[src/rtl/fetch_unit.sv]
// Instruction fetch stage: holds PC and IR, fetches one word per updPC edge, resolves the next PC.
// Latency: the request goes out in the cycle after the updPC edge, and IR is valid the cycle after the ack.
// Backpressure: the fetch request and address are held until imem_ack; updPC edges while a fetch is pending raise seq_err.
module fetch_unit #(
    parameter int              AW       = 32,
    parameter logic [AW-1:0]   RESET_PC = '0
) (
    input  logic            clk,
    input  logic            rst,
    input  logic            updPC,
    input  logic [2:0]      brOp,
    input  logic            neg,
    input  logic            zero,
    output logic [AW-1:0]   imem_addr,
    output logic            imem_req,
    input  logic            imem_ack,
    input  logic [31:0]     imem_rdata,
    output logic [AW-1:0]   pc,
    output logic [5:0]      opcode,
    output logic [4:0]      rs,
    output logic [4:0]      rt,
    output logic [4:0]      rd,
    output logic [4:0]      func,
    output logic [15:0]     imm,
    output logic            ir_valid,
    output logic [31:0]     instr_count,
    output logic            seq_err
);

    typedef enum logic {
        S_FETCH = 1'b0,
        S_READY = 1'b1
    } state_t;

    localparam logic [AW-1:0] PC_STEP = AW'(4);

    state_t          state_q, state_d;
    logic [AW-1:0]   pc_q, pc_d;
    logic [31:0]     ir_q, ir_d;
    logic            ir_valid_q, ir_valid_d;
    logic [31:0]     cnt_q, cnt_d;
    logic            seq_err_q, seq_err_d;
    logic            updpc_q;

    logic            upd_evt;
    logic            br_taken;
    logic [AW-1:0]   br_off;
    logic [AW-1:0]   pc4;
    logic [AW-1:0]   tgt;

    // Word offset: sign-extended imm shifted left by two, fitted to AW bits.
    for (genvar g = 0; g < AW; g++) begin : g_off
        if (g < 2) begin : g_lo
            assign br_off[g] = 1'b0;
        end else if (g < 18) begin : g_mid
            assign br_off[g] = ir_q[g-2];
        end else begin : g_hi
            assign br_off[g] = ir_q[15];
        end
    end

    assign pc4     = pc_q + PC_STEP;
    assign tgt     = pc4 + br_off;
    assign upd_evt = updPC & ~updpc_q;

    always_comb begin
        br_taken = 1'b0;
        case (brOp)
            3'b000:  br_taken = 1'b1;
            3'b001:  br_taken = neg;
            3'b010:  br_taken = ~neg & ~zero;
            3'b011:  br_taken = zero;
            default: br_taken = 1'b0;
        endcase
    end

    always_comb begin
        state_d    = state_q;
        pc_d       = pc_q;
        ir_d       = ir_q;
        ir_valid_d = ir_valid_q;
        cnt_d      = cnt_q;
        seq_err_d  = seq_err_q;
        case (state_q)
            S_FETCH: begin
                if (imem_ack) begin
                    ir_d       = imem_rdata;
                    ir_valid_d = 1'b1;
                    cnt_d      = cnt_q + 32'd1;
                    state_d    = S_READY;
                end
                // An edge with no instruction in hand is dropped, only flagged.
                if (upd_evt) begin
                    seq_err_d = 1'b1;
                end
            end
            S_READY: begin
                if (upd_evt) begin
                    pc_d       = br_taken ? tgt : pc4;
                    ir_valid_d = 1'b0;
                    state_d    = S_FETCH;
                end
            end
            default: state_d = S_FETCH;
        endcase
    end

    always_ff @(posedge clk) begin
        if (rst) begin
            state_q    <= S_FETCH;
            pc_q       <= RESET_PC;
            ir_q       <= '0;
            ir_valid_q <= 1'b0;
            cnt_q      <= '0;
            seq_err_q  <= 1'b0;
            updpc_q    <= 1'b0;
        end else begin
            state_q    <= state_d;
            pc_q       <= pc_d;
            ir_q       <= ir_d;
            ir_valid_q <= ir_valid_d;
            cnt_q      <= cnt_d;
            seq_err_q  <= seq_err_d;
            updpc_q    <= updPC;
        end
    end

    // Request is masked during reset so a late ack can never be taken.
    assign imem_req    = (state_q == S_FETCH) && !rst;
    assign imem_addr   = pc_q;
    assign pc          = pc_q;
    assign opcode      = ir_q[31:26];
    assign rs          = ir_q[25:21];
    assign rt          = ir_q[20:16];
    assign rd          = ir_q[15:11];
    assign func        = ir_q[4:0];
    assign imm         = ir_q[15:0];
    assign ir_valid    = ir_valid_q;
    assign instr_count = cnt_q;
    assign seq_err     = seq_err_q;

endmodule
[config.mk]
export PLATFORM = asap7
export DESIGN_NAME = fetch_unit
export DESIGN_NICKNAME = d
export VERILOG_FILES = /design/src/rtl/fetch_unit.sv
export SDC_FILE = /design/constraint.sdc
export NUM_CORES = 1
export LEC_CHECK = 0
export ABC_CLOCK_PERIOD_IN_PS = 735
export BUFFER_PORTS_ARGS = -buffer_cell BUFx2_ASAP7_75t_R
export CORE_MARGIN = 0.75
export CORE_UTILIZATION = 52
export CORNER = WC
export CTS_CLUSTER_DIAMETER = 20
export DETAILED_ROUTE_END_ITERATION = 10
export PLACE_DENSITY = 0.79
export SETUP_SLACK_MARGIN = 5.0
export SKIP_CTS_REPAIR_TIMING = 1
export SLEW_MARGIN = 40
export SYNTH_ARGS = -nofsm -noshare
export SYNTH_HDL_FRONTEND = slang
export SYNTH_SLANG_ARGS = --single-unit
[constraint.sdc]
# times in ps, capacitances in fF
create_clock -name clk -period 735 [get_ports clk]
set_input_delay 110.25 -clock clk [delete_from_list [all_inputs] [get_ports clk]]
set_output_delay 110.25 -clock clk [all_outputs]
set_load 0.5 [all_outputs]
== After elaboration in Yosys (flattened, before gate mapping) ==
Index checks and enable logic that the tools add are counted.

* Bitwise operators: 6
* Multiplexer cells: 8
* Reductions and logical operators: 7
* Add/sub/neg operators: 3
* Equal/unequal tests: 5

{| class="wikitable"
|+ Operators by type and width
! operator !! number
|-
| adder 32 x 1 -> 32 bit, second input constant || 1
|-
| adder 32 x 3 -> 32 bit, second input constant || 1
|-
| adder 32 bit || 1
|-
| 2-to-1 mux 32 bit || 1
|-
| AND reduction 2 bit || 4
|-
| equality test 3 x 2 -> 1 bit, second input constant || 2
|-
| 2-to-1 mux 1 bit || 4
|-
| NOT 1 bit || 4
|-
| case mux 1 bit (2 select lines) || 2
|-
| case mux 1 bit (4 select lines) || 1
|-
| equality test 3 x 1 -> 1 bit, second input constant || 1
|-
| zero test 3 bit || 1
|-
| AND 1 bit || 2
|-
| != test 2 x 1 -> 1 bit, second input constant || 1
|-
| != test 2 bit, second input constant || 1
|-
| logical AND 1 bit || 1
|-
| zero test 1 bit || 1
|}

* Bits in registers: 100
* Logic and storage cells: 36
* Output and inout bits: 141

== Longest topological paths before layout ==
Gate-level depths: netlist of run 1.

* Depth after elaboration: 4
* Gate-level depth with buffers: 15
* Depth with buffers taken out: 11

== Least setup slack after synthesis of run 1 ==
No wires, ideal clock.

* Kind: input port to flip-flop
* Start point: input imem_ack
* End point: register cnt_q[31], in the netlist instr_count[31]
* Setup time: 27.6 ps
* Setup slack: -57.0 ps
* Arrival: 764.4 ps
* Cell stages on the path: 10
* Cell sequence: NAND2x1 -> OR5x2 -> OR5x2 -> OR5x2 -> OR5x2 -> OR4x2 -> OR3x1 -> OR2x2 -> XNOR2x1 -> AND2x4

* Cells in the longest elaborated chain, start to end: 1

{| class="wikitable"
|+ RTL lines
! what !! RTL line !! source
|-
| from (decl) || 16 || <nowiki>input logic imem_ack,</nowiki>
|-
| AND reduction 2 bit (no line) || - ||
|-
| to (signal assigned) || 122 || <nowiki>cnt_q <= cnt_d;</nowiki>
|-
| to (decl) || 41 || <nowiki>logic [31:0] cnt_q, cnt_d;</nowiki>
|}

Every way passes these cells.
A chain may end at the register's enable or synchronous reset.

== Worst setup path in the final report of run 1 ==
* Start point: register pc_q[4], in the netlist imem_addr[4]
* End point: register pc_q[21], in the netlist imem_addr[21]

* Cells in the longest elaborated chain, start to end: 3

{| class="wikitable"
|+ RTL lines
! what !! RTL line !! source
|-
| from (decl) || 38 || <nowiki>logic [AW-1:0] pc_q, pc_d;</nowiki>
|-
| from (signal assigned) || 119 || <nowiki>pc_q <= pc_d;</nowiki>
|-
| adder 32 x 3 -> 32 bit (*) || 62 || <nowiki>assign pc4 = pc_q + PC_STEP;</nowiki>
|-
| adder 32 bit || 63 || <nowiki>assign tgt = pc4 + br_off;</nowiki>
|-
| 2-to-1 mux 32 bit (*) || 99 || <nowiki>pc_d = br_taken ? tgt : pc4;</nowiki>
|}

Every way passes the cells marked *; elsewhere a longest branch is shown, timed or not.

==> metrics.txt, run 1 <==
# TYPE chip_impl_metric gauge
chip_impl_info{name="run_status",value="finished, final reports clean"} 1
chip_impl_metric{name="grt_max_degree",unit=""} 44
chip_impl_metric{name="gpl.final_weighted_congestion",unit=""} 0.611
chip_impl_metric{name="postSynthCellCount",unit=""} 1058
chip_impl_metric{name="htree_levels",unit=""} 3
chip_impl_metric{name="coreArea",unit="µm²"} 238
chip_impl_info{name="start_kind",value="register"} 1
chip_impl_metric{name="routed_wire_length_per_instance",unit="µm"} 2.24
chip_impl_metric{name="worst_ep_required_time",unit="ps"} 817
chip_impl_metric{name="routed_wirelength",unit="µm"} 2970
chip_impl_metric{name="die_height",unit="µm"} 17.0
chip_impl_metric{name="finalCriticalPeriod",unit="ps"} 727
chip_impl_metric{name="antenna_left",unit=""} 0
chip_impl_info{name="ctsRootBufferMaster",value="BUFx4"} 1
chip_impl_metric{name="power_report.internal_total",unit="W"} 0.000189
chip_impl_metric{name="dp_hpwl",unit="µm"} 2230
chip_impl_metric{name="timing.reg2reg.worst_path_depth",unit=""} 11
chip_impl_info{name="cts_tree",value="done"} 1
chip_impl_metric{name="clock_skew",unit="ps"} 9.23
chip_impl_metric{name="final_cell_count_no_fill",unit=""} 1324
chip_impl_metric{name="numPlacedInstances",unit=""} 1280
chip_impl_metric{name="timing.slew.headroom",unit=""} 0.463
chip_impl_metric{name="hold-worst-slack",unit="ps"} 36.4
chip_impl_metric{name="multiInputGateArea",unit="µm²"} 81.3
chip_impl_metric{name="clock.fmax",unit="MHz"} 1380
chip_impl_metric{name="grt_pass1_vias",unit=""} 9365
chip_impl_metric{name="layout_worst_path_cycle_share",unit=""} 0.989
chip_impl_metric{name="synth_async_sr_flop_share",unit=""} 0
chip_impl_metric{name="route.m4.wl",unit="µm"} 392
chip_impl_metric{name="static-leakage-power",unit="nW"} 1940
chip_impl_metric{name="syn-mean-instance-area",unit="µm²"} 0.118
chip_impl_info{name="critical_path_class",value="reg2reg"} 1
chip_impl_metric{name="all_layer_gr_usage",unit=""} 0.122
chip_impl_metric{name="final-hold-violation-count",unit=""} 0
chip_impl_metric{name="synthDistinctLibCells",unit=""} 43
chip_impl_info{name="hold_class",value="in2reg"} 1
chip_impl_info{name="crit_path_end_kind",value="register"} 1
chip_impl_metric{name="antenna_cells",unit=""} 0
chip_impl_metric{name="drt_iter0_drc",unit=""} 246
chip_impl_metric{name="viasPerCell",unit=""} 7.85
chip_impl_metric{name="first_pass_iters",unit=""} 4
chip_impl_info{name="launch_instance_of_the_worst_register_to_register_path",value="imem_addr[4]$_SDFFE_PP0P_"} 1
chip_impl_info{name="layout_commonest_cell",value="BUFx2"} 1
chip_impl_metric{name="numPortBuffers",unit=""} 177
chip_impl_metric{name="design.die.area",unit="µm²"} 288
chip_impl_metric{name="portion_of_total_power_attributed_to_sequential_cells",unit=""} 0.473
chip_impl_metric{name="cts-buffers-inserted",unit=""} 9
chip_impl_metric{name="max_cap_violations",unit=""} 0
chip_impl_metric{name="power.net_switching",unit="W"} 0.0000949
chip_impl_metric{name="seq_area_frac_synth",unit=""} 0.230
chip_impl_metric{name="drt-m2-wl",unit="µm"} 1070
chip_impl_metric{name="worstPathArrival",unit="ps"} 809
chip_impl_metric{name="chipWidth",unit="µm"} 17.0
chip_impl_info{name="holdCritStartpoint",value="updPC"} 1
chip_impl_metric{name="num_io_pins",unit=""} 182
chip_impl_info{name="crit-reg2reg-capture",value="imem_addr[21]$_SDFFE_PP0P_"} 1
chip_impl_metric{name="regToRegSetupSlack",unit="ps"} 8
chip_impl_metric{name="register_bit_count_reported_by_yosys",unit=""} 98
chip_impl_metric{name="dr_wl_m3",unit="µm"} 1430
chip_impl_metric{name="power_switching_share",unit=""} 0.332
chip_impl_metric{name="mapped_area",unit="µm²"} 124
chip_impl_metric{name="finalMaxSlewViolations",unit=""} 0
chip_impl_info{name="whs_endpoint",value="updpc_q$_SDFF_PP0_"} 1
chip_impl_metric{name="finalNetCount",unit=""} 1247
chip_impl_metric{name="pwr-share-clk",unit=""} 0.297
chip_impl_info{name="layout.cells.most_common_list",value="BUFx2, INVx1, DFFHQNx1, NAND2x1, OR3x1"} 1
chip_impl_metric{name="cts_num_sinks",unit=""} 98
chip_impl_metric{name="sequential_cell_area",unit="µm²"} 28.6
chip_impl_metric{name="grt_first_pass_wirelength",unit="µm"} 4540
chip_impl_metric{name="overflow",unit=""} 0
chip_impl_metric{name="finalSetupViolCount",unit=""} 0
chip_impl_metric{name="placement_rows",unit=""} 57
chip_impl_metric{name="min_delay_path_depth",unit=""} 2
chip_impl_metric{name="filler_cell_count",unit=""} 1263
chip_impl_metric{name="routed-via-count",unit=""} 10400
chip_impl_metric{name="cts.clk_slew.worst_paths",unit="ps"} 56
chip_impl_metric{name="clk-insertion-delay-late",unit="ps"} 105
chip_impl_info{name="main_flop_type_after_synthesis",value="DFFHQNx1"} 1
chip_impl_metric{name="cellPowerDensity",unit="mW/mm²"} 2010
chip_impl_metric{name="pwr-share-comb",unit=""} 0.230
chip_impl_metric{name="drc",unit=""} 0
chip_impl_metric{name="peakVddDrop",unit="V"} 0.000895
chip_impl_metric{name="critPathMaxFanout",unit=""} 7
chip_impl_metric{name="clockBufferDepth",unit=""} 2
chip_impl_metric{name="post_route_cells_drive_above_1_share",unit=""} 0.484
chip_impl_metric{name="totalNegativeSetupSlack",unit="ps"} 0
chip_impl_info{name="grt_setup_unrepaired",value="true"} 1
chip_impl_metric{name="starting_utilization_of_the_core_area",unit=""} 0.523
chip_impl_metric{name="design_area",unit="µm²"} 143
chip_impl_metric{name="placedInstanceArea",unit="µm²"} 136
chip_impl_metric{name="worst-slew-pin-transition",unit="ps"} 172
chip_impl_metric{name="synth_warnings",unit=""} 1
chip_impl_metric{name="areaGrowthSynthToFinish",unit="%"} 14.7
-- registers in the layout, summed over array words and instances, names as in the netlist --
| signal | count |
|---|---|
| updpc_q | 1 |
| seq_err | 1 |
| imem_addr | 30 |
| instr_count | 32 |
| state_q | 1 |
| ir_valid | 1 |
| ir_q | 32 |
-- per-layer routing --
metal | vias to the layer above | part of all wire | GRT usage
M1 | 3938 | - | -
M2 | 5530 | 0.36 | 0.285
M3 | 807 | 0.48 | 0.244
M4 | 117 | 0.13 | 0.0392
M5 | 0 | 0.027 | 0.0260
M6 | 0 | 0 | 0
M7 | - | 0 | 0
-- through the flow --
step / utilization / setup WS, ps / total power, W
after floorplan: - / -50.4 / 0.000194
after global placement: 0.573 / -13.2 / 0.000204
after detailed placement: 0.574 / -18.4 / 0.000205
after CTS: 0.588 / 4.04 / 0.000285
after global routing: 0.600 / -1.17 / 0.000294
final: 0.600 / 8.02 / 0.000286
-- cell usage after synthesis, types with 7 or more instances --
master    count  area [µm²]
AND2x2       48        4.20
AND3x1       43        3.76
AND4x1       15        1.53
AO211x2      12        2.80
AO21x1       41        3.59
AO221x1      12        1.75
AO22x1       15        1.97
AO32x1       12        1.40
AOI211x1      9        1.57
AOI21x1       9        1.05
BUFx2       146        10.6
DFFHQNx1     98        28.6
INVx1       104        4.55
NAND2x1      88        7.70
NOR2x1       20        1.75
NOR3x1       17        2.73
OA211x2      51        5.95
OA21x2       35        3.57
OA31x2       15        3.28
OAI21x1      25        2.92
OAI22x1       7        1.02
OR2x2        35        3.06
OR3x1        63        5.51
OR4x1        33        3.37
OR5x1        12        1.40
XNOR2x2      51        8.18
-- power by group through the flow --
| stage | Sequential, W | Combinational (W) | Clock [W] |
|---|---|---|---|
| 2_1_floorplan | 0.000138 | 0.0000557 | 0 |
| 4_1_cts | 0.000135 | 0.0000644 | 0.0000857 |
| 3_5_place_dp | 0.000140 | 0.0000641 | 0 |
| 3_3_place_gp | 0.000140 | 0.0000632 | 0 |
| 6_report | 0.000135 | 0.0000659 | 0.0000850 |
| 5_1_grt | 0.000136 | 0.0000689 | 0.0000894 |
-- worst max path at each step --
stage | start | endpoint | slack [ps] | cells past startpoint
2_1_floorplan | instr_count[0]$_SDFFE_PP0P_ | instr_count[31]$_SDFFE_PP0P_ | -50 | 10
3_3_place_gp | imem_ack | instr_count[31]$_SDFFE_PP0P_ | -13 | 11
3_5_place_dp | imem_ack | instr_count[30]$_SDFFE_PP0P_ | -18 | 11
4_1_cts | imem_addr[3]$_SDFFE_PP0P_ | imem_addr[31]$_SDFFE_PP0P_ | 4 | 11
5_1_grt | imem_addr[2]$_SDFFE_PP0P_ | imem_addr[31]$_SDFFE_PP0P_ | -1 | 11
6_report | imem_addr[4]$_SDFFE_PP0P_ | imem_addr[21]$_SDFFE_PP0P_ | 8 | 11
-- cell families (layout without fill, tap and decap cells) --
group / Yosys count / after routing / synth area share
AOI/OAI and AO/OA: 258 / 258 / 0.271
xor gates and xnor gates: 55 / 55 / 0.0711
adders and majority gates: 5 / 5 / 0.00586
buffers and inverters: 250 / 399 / 0.122
DFF: 98 / 98 / 0.230
other: 1 / 4 / 0.000352
and+or+nand+nor: 391 / 391 / 0.299
-- final cells by class --
class                   instances  area share
clock buffers                   9     0.00644
tie cells                       4     0.00123
clock inverters                 7      0.0166
repair buffers                279       0.150
flip-flops and latches         98       0.201
inverters                     104      0.0323
multi-input cells             709       0.570
well taps                     114      0.0233
-- worst max-delay path: stages, from the launching register on --
cell,delay [ps]
DFFHQNx1,91
OR5x2,112
BUFx3,48
OR3x1,64
OA21x2,54
OR4x1,63
AO22x1,52
OA22x2,55
AND2x2,37
XNOR2x2,47
OA211x2,42
OA31x2,38
(Power assumes the default switching activity.)
==> run 2, diff against run 1 <==
--- a/config.mk
+++ b/config.mk
@@ -13,6 +13,7 @@
 export CTS_CLUSTER_DIAMETER = 20
 export DETAILED_ROUTE_END_ITERATION = 10
 export PLACE_DENSITY = 0.79
+export REMOVE_ABC_BUFFERS = 1
 export SETUP_SLACK_MARGIN = 5.0
 export SKIP_CTS_REPAIR_TIMING = 1
 export SLEW_MARGIN = 40
==> run 2 against run 1 <==
Net effect: sequential share of layout area rose by 0.51 points; critical endpoint is now imem_addr[31]$_SDFFE_PP0P_; core utilization fell by 1.5 points; hold slack improved by 4.4 ps; design area fell by 2.4%; combinational power fell by 4.7%; clock skew rose by 1.7 ps; fmax rose by 0.85%; critical path type unchanged; first-iteration DRC count rose by 25%; routed wire length fell by 4.7%; clock-buffer cell count rose by 1.
==> metrics.txt, run 2 (synthesized netlist as in run 1, its figures left out) <==
# TYPE chip_impl_metric gauge
chip_impl_metric{name="chipWidth",unit="µm"} 17.0
chip_impl_metric{name="critPathMaxFanout",unit=""} 7
chip_impl_metric{name="all_layer_gr_usage",unit=""} 0.117
chip_impl_metric{name="placement_rows",unit=""} 57
chip_impl_metric{name="routed_wire_length_per_instance",unit="µm"} 2.18
chip_impl_metric{name="cts_num_sinks",unit=""} 98
chip_impl_metric{name="numPortBuffers",unit=""} 177
chip_impl_metric{name="viasPerCell",unit=""} 7.80
chip_impl_metric{name="finalNetCount",unit=""} 1224
chip_impl_metric{name="peakVddDrop",unit="V"} 0.000940
chip_impl_metric{name="first_pass_iters",unit=""} 6
chip_impl_metric{name="clockBufferDepth",unit=""} 2
chip_impl_metric{name="cellPowerDensity",unit="mW/mm²"} 1990
chip_impl_info{name="cts_tree",value="done"} 1
chip_impl_metric{name="finalSetupViolCount",unit=""} 0
chip_impl_metric{name="grt_pass1_vias",unit=""} 9164
chip_impl_metric{name="totalNegativeSetupSlack",unit="ps"} 0
chip_impl_metric{name="coreArea",unit="µm²"} 238
chip_impl_metric{name="routed_wirelength",unit="µm"} 2830
chip_impl_metric{name="cts.clk_slew.worst_paths",unit="ps"} 51
chip_impl_metric{name="grt_max_degree",unit=""} 45
chip_impl_info{name="run_status",value="finished, final reports clean"} 1
chip_impl_metric{name="static-leakage-power",unit="nW"} 1880
chip_impl_metric{name="timing.reg2reg.worst_path_depth",unit=""} 11
chip_impl_info{name="ctsRootBufferMaster",value="BUFx4"} 1
chip_impl_metric{name="hold-worst-slack",unit="ps"} 40.8
chip_impl_metric{name="antenna_left",unit=""} 0
chip_impl_info{name="hold_class",value="in2reg"} 1
chip_impl_metric{name="final_cell_count_no_fill",unit=""} 1301
chip_impl_metric{name="clk-insertion-delay-late",unit="ps"} 105
chip_impl_metric{name="num_io_pins",unit=""} 182
chip_impl_info{name="critical_path_class",value="reg2reg"} 1
chip_impl_metric{name="drt_iter0_drc",unit=""} 307
chip_impl_metric{name="finalCriticalPeriod",unit="ps"} 721
chip_impl_metric{name="post_route_cells_drive_above_1_share",unit=""} 0.469
chip_impl_metric{name="cts-buffers-inserted",unit=""} 9
chip_impl_info{name="grt_setup_unrepaired",value="true"} 1
chip_impl_metric{name="clock_skew",unit="ps"} 10.9
chip_impl_metric{name="gpl.final_weighted_congestion",unit=""} 0.606
chip_impl_metric{name="grtUsagem3",unit=""} 0.239
chip_impl_metric{name="worst-slew-pin-transition",unit="ps"} 170
chip_impl_info{name="layout.cells.most_common_list",value="BUFx2, INVx1, DFFHQNx1, NAND2x1, OR3x1"} 1
chip_impl_info{name="start_kind",value="register"} 1
chip_impl_metric{name="placedInstanceArea",unit="µm²"} 135
chip_impl_metric{name="worstPathArrival",unit="ps"} 805
chip_impl_metric{name="grt_first_pass_wirelength",unit="µm"} 4400
chip_impl_metric{name="design_area",unit="µm²"} 139
chip_impl_info{name="layout_commonest_cell",value="BUFx2"} 1
chip_impl_metric{name="starting_utilization_of_the_core_area",unit=""} 0.523
chip_impl_metric{name="drc",unit=""} 0
chip_impl_metric{name="global_routing_usage_on_m4",unit=""} 0.0316
chip_impl_metric{name="clock.fmax",unit="MHz"} 1390
chip_impl_metric{name="min_delay_path_depth",unit=""} 2
chip_impl_metric{name="routed-via-count",unit=""} 10200
chip_impl_info{name="crit_path_end_kind",value="register"} 1
chip_impl_metric{name="overflow",unit=""} 0
chip_impl_metric{name="numPlacedInstances",unit=""} 1268
chip_impl_metric{name="final-hold-violation-count",unit=""} 0
chip_impl_info{name="most_heavily_used_metal_layer_in_global_routing",value="M2"} 1
chip_impl_metric{name="htree_levels",unit=""} 3
chip_impl_metric{name="timing.slew.headroom",unit=""} 0.467
chip_impl_metric{name="grt.m2_usage",unit=""} 0.273
chip_impl_metric{name="dp_hpwl",unit="µm"} 2150
chip_impl_metric{name="antenna_cells",unit=""} 0
chip_impl_metric{name="max_cap_violations",unit=""} 0
chip_impl_metric{name="worst_ep_required_time",unit="ps"} 820
chip_impl_metric{name="finalMaxSlewViolations",unit=""} 0
chip_impl_metric{name="finish.utilization",unit=""} 0.585
chip_impl_metric{name="layout_worst_path_cycle_share",unit=""} 0.981
chip_impl_metric{name="areaGrowthSynthToFinish",unit="%"} 11.9
chip_impl_metric{name="die_height",unit="µm"} 17.0
chip_impl_metric{name="design.die.area",unit="µm²"} 288
[run 2: path summary, 6_finish.rpt]
path / startpoint / to / slack, ps
worst max-delay path: imem_addr[13]$_SDFFE_PP0P_ / imem_addr[31]$_SDFFE_PP0P_ / 14
worst min-delay path: updPC / updpc_q$_SDFF_PP0_ / 41
worst max register to register: imem_addr[13]$_SDFFE_PP0P_ / imem_addr[31]$_SDFFE_PP0P_ / 14
worst min register to register: ir_valid$_SDFFE_PP0P_ / ir_valid$_SDFFE_PP0P_ / 80
[run 2: layout make-up]
type                    instances  area (µm²)
fillers                      1277        98.5
multi-input cells             709        80.7
flip-flops and latches         98        28.6
repair buffers                256        19.1
inverters                     104        4.59
well taps                     114        3.32
clock inverters                 6        1.55
clock buffers                  10        1.04
tie cells                       4       0.175
[run 2: metal layers]
| metal | up-vias | wire [µm] |
|---|---|---|
| M4 | 139 | 308 |
| M3 | 699 | 1380 |
| M5 | 4 | 91 |
| M2 | 5413 | 1050 |
| M7 | - | 0 |
| M6 | 2 | 0 |
| M1 | 3893 | - |
[run 2: report_power, final]
part | total (W) | leakage, nW | internal [W] | switching [W]
clock network | 0.0000781 | 30.9 | 0.0000254 | 0.0000527
logic | 0.0000628 | 1590 | 0.0000315 | 0.0000297
registers | 0.000136 | 259 | 0.000129 | 0.00000593
[run 2: metrics by stage]
step / power [W] / setup WS, ps
6_report: 0.000276 / 14.1
5_1_grt: 0.000285 / -2.15
4_1_cts: 0.000277 / 0.650
3_5_place_dp: 0.000203 / -18.0
3_3_place_gp: 0.000203 / -15.3
2_1_floorplan: 0.000187 / -287
[run 2: worst max-delay path: stages (launching register included)]
cell and delay, ps:
DFFHQNx1 110, OR4x1 92, OR3x2 81, BUFx6f 40
OR3x1 57, AO32x1 64, AO21x1 45, OR3x1 44
AO21x1 43, OR5x1 80, OAI21x1 15, OR4x1 25
==> run 3, diff against run 2 <==
--- a/config.mk
+++ b/config.mk
@@ -7,6 +7,7 @@
 export LEC_CHECK = 0
 export ABC_CLOCK_PERIOD_IN_PS = 735
 export BUFFER_PORTS_ARGS = -buffer_cell BUFx2_ASAP7_75t_R
+export CORE_ASPECT_RATIO = 0.75
 export CORE_MARGIN = 0.75
 export CORE_UTILIZATION = 52
 export CORNER = WC
==> run 3 against run 2 <==
Net effect: routed wire length up 3.6%; first-iteration DRC count down 22%; hold slack worse by 3.6 ps; power up 3.6%; cell count down 0.69%; non-clock buffer count up 7; via count up 0.86%; global-route usage up 0.27 points; register-to-register slack worse by 4 ps; largest cell class unchanged; largest power group unchanged.
==> metrics.txt, run 3 (synthesized netlist as in run 1, its figures left out) <==
# TYPE chip_impl_metric gauge
chip_impl_info{name="run_status",value="finished, final reports clean"} 1
chip_impl_metric{name="finalCriticalPeriod",unit="ps"} 724
chip_impl_metric{name="die_height",unit="µm"} 14.9
chip_impl_metric{name="layout_worst_path_cycle_share",unit=""} 0.986
chip_impl_info{name="layout_commonest_cell",value="BUFx2"} 1
chip_impl_metric{name="clock_skew",unit="ps"} 8.52
chip_impl_metric{name="areaGrowthSynthToFinish",unit="%"} 12.1
chip_impl_metric{name="post_route_cells_drive_above_1_share",unit=""} 0.473
chip_impl_metric{name="routed-via-count",unit=""} 10200
chip_impl_metric{name="drt_iter0_drc",unit=""} 240
chip_impl_metric{name="worst-slew-pin-transition",unit="ps"} 178
chip_impl_metric{name="finish.utilization",unit=""} 0.591
chip_impl_metric{name="coreArea",unit="µm²"} 236
chip_impl_metric{name="design_area",unit="µm²"} 139
chip_impl_info{name="grt_setup_unrepaired",value="true"} 1
chip_impl_info{name="critical_path.slowest_cell",value="OR5x2"} 1
chip_impl_metric{name="power_report.internal_total",unit="W"} 0.000195
chip_impl_metric{name="routed_wire_length_per_instance",unit="µm"} 2.27
chip_impl_metric{name="grt_first_pass_wirelength",unit="µm"} 4480
chip_impl_metric{name="hold-worst-slack",unit="ps"} 37.2
chip_impl_metric{name="critPathMaxFanout",unit=""} 8
chip_impl_info{name="start_kind",value="register"} 1
chip_impl_metric{name="antenna_left",unit=""} 0
chip_impl_metric{name="clock.fmax",unit="MHz"} 1380
chip_impl_metric{name="drc",unit=""} 0
chip_impl_metric{name="gpl.final_weighted_congestion",unit=""} 0.617
chip_impl_metric{name="pwr-share-clk",unit=""} 0.303
chip_impl_metric{name="static-leakage-power",unit="nW"} 1900
chip_impl_metric{name="chipWidth",unit="µm"} 19.4
chip_impl_metric{name="grt_pass1_vias",unit=""} 9212
chip_impl_info{name="cts_tree",value="done"} 1
chip_impl_metric{name="design.die.area",unit="µm²"} 288
chip_impl_metric{name="peakVddDrop",unit="V"} 0.00108
chip_impl_info{name="crit_path_cell_trace",value="OR5x2, OR3x2, BUFx6f, OR3x1, AO32x1, AO21x1, OR3x1, AO21x1, OR5x1, OAI21x1, OR4x1"} 1
chip_impl_metric{name="first_pass_iters",unit=""} 4
chip_impl_metric{name="cts.clk_slew.worst_paths",unit="ps"} 54
chip_impl_metric{name="starting_utilization_of_the_core_area",unit=""} 0.527
chip_impl_metric{name="htree_levels",unit=""} 3
chip_impl_metric{name="power.net_switching",unit="W"} 0.0000891
chip_impl_metric{name="pwr-share-comb",unit=""} 0.221
chip_impl_metric{name="placedInstanceArea",unit="µm²"} 135
chip_impl_metric{name="overflow",unit=""} 0
chip_impl_metric{name="num_io_pins",unit=""} 182
chip_impl_metric{name="routed_wirelength",unit="µm"} 2930
chip_impl_metric{name="finalSetupViolCount",unit=""} 0
chip_impl_info{name="holdCritStartpoint",value="updPC"} 1
chip_impl_metric{name="clockBufferDepth",unit=""} 2
chip_impl_info{name="layout.cells.most_common_list",value="BUFx2, INVx1, DFFHQNx1, NAND2x1, OR3x1"} 1
chip_impl_info{name="critical_path_class",value="reg2reg"} 1
chip_impl_info{name="hold_class",value="in2reg"} 1
chip_impl_metric{name="totalNegativeSetupSlack",unit="ps"} 0
chip_impl_info{name="launch_instance_of_the_worst_register_to_register_path",value="imem_addr[2]$_SDFFE_PP0P_"} 1
chip_impl_metric{name="finalNetCount",unit=""} 1231
chip_impl_metric{name="clk-insertion-delay-late",unit="ps"} 105
chip_impl_metric{name="filler_cell_count",unit=""} 1221
chip_impl_metric{name="worst_ep_required_time",unit="ps"} 818
chip_impl_metric{name="all_layer_gr_usage",unit=""} 0.120
chip_impl_metric{name="cts-buffers-inserted",unit=""} 9
chip_impl_metric{name="cpPeakStageDelay",unit="ps"} 113
chip_impl_info{name="crit_path_start",value="imem_addr[2]$_SDFFE_PP0P_"} 1
chip_impl_info{name="crit_path_end_kind",value="register"} 1
chip_impl_metric{name="placement_rows",unit=""} 49
chip_impl_metric{name="max_cap_violations",unit=""} 0
chip_impl_metric{name="portion_of_total_power_attributed_to_sequential_cells",unit=""} 0.475
chip_impl_metric{name="numPortBuffers",unit=""} 177
chip_impl_metric{name="cellPowerDensity",unit="mW/mm²"} 2050
chip_impl_metric{name="final-hold-violation-count",unit=""} 0
chip_impl_metric{name="setup_ws_final",unit="ps"} 10.6
chip_impl_metric{name="viasPerCell",unit=""} 7.92
chip_impl_metric{name="power_switching_share",unit=""} 0.311
chip_impl_metric{name="cts_num_sinks",unit=""} 98
chip_impl_metric{name="antenna_cells",unit=""} 0
chip_impl_metric{name="timing.slew.headroom",unit=""} 0.442
chip_impl_metric{name="grt_max_degree",unit=""} 45
chip_impl_info{name="ctsRootBufferMaster",value="BUFx4"} 1
chip_impl_metric{name="dp_hpwl",unit="µm"} 2230
chip_impl_metric{name="worstPathArrival",unit="ps"} 807
chip_impl_metric{name="finalMaxSlewViolations",unit=""} 0
chip_impl_metric{name="place_ws",unit="ps"} -18.5
==> run 3: final cells by class <==
| cell class | count | area [µm²] | share of cell area |
|---|---|---|---|
| timing repair buffer | 263 | 19.6 | 0.141 |
| tap | 98 | 2.86 | 0.0205 |
| clock inverter | 6 | 1.33 | 0.00952 |
| sequential | 98 | 28.6 | 0.205 |
| clock buffer | 10 | 1.36 | 0.00973 |
| tie | 4 | 0.175 | 0.00126 |
| inverter | 104 | 4.59 | 0.0330 |
| multi-input combinational | 709 | 80.8 | 0.580 |
==> run 3: power by group through the flow <==
stage	Combinational [W]	Sequential, W	Clock, W
final	0.0000634	0.000136	0.0000869
after global routing	0.0000664	0.000137	0.0000913
after CTS	0.0000630	0.000136	0.0000875
after detailed placement	0.0000628	0.000141	0
after global placement	0.0000621	0.000141	0
after floorplan	0.0000450	0.000142	0
==> run 3: metal layers <==
metal,up-vias,track usage,wire length (µm)
M1,3908,-,-
M2,5440,0.297,1140
M7,-,0,0
M3,793,0.215,1290
M6,0,0,0
M5,0,0.0207,61
M4,96,0.0544,441
==> run 3: worst paths after layout <==
kind              slack, ps                         end  cells past startpoint
setup / recovery         11  imem_addr[31]$_SDFFE_PP0P_                     11
hold / removal           37          updpc_q$_SDFF_PP0_                      2
setup reg to reg         11  imem_addr[31]$_SDFFE_PP0P_                     11
hold reg to reg          79       ir_valid$_SDFFE_PP0P_                      1
==> run 3: critical path: cells and delay by family (launching register included) <==
kind	cells	cell delay, ps
AND/OR/NAND/NOR	6	399
AO/OA/AOI/OAI	4	167
flip-flops	1	90
buffers and inverters	1	41
==> run 3: through the flow <==
stage	instances	power [W]
after CTS	1277	0.000286
after detailed placement	1261	0.000204
after global placement	1259	0.000203
after floorplan	915	0.000187
final	1292	0.000286
after global routing	1292	0.000294
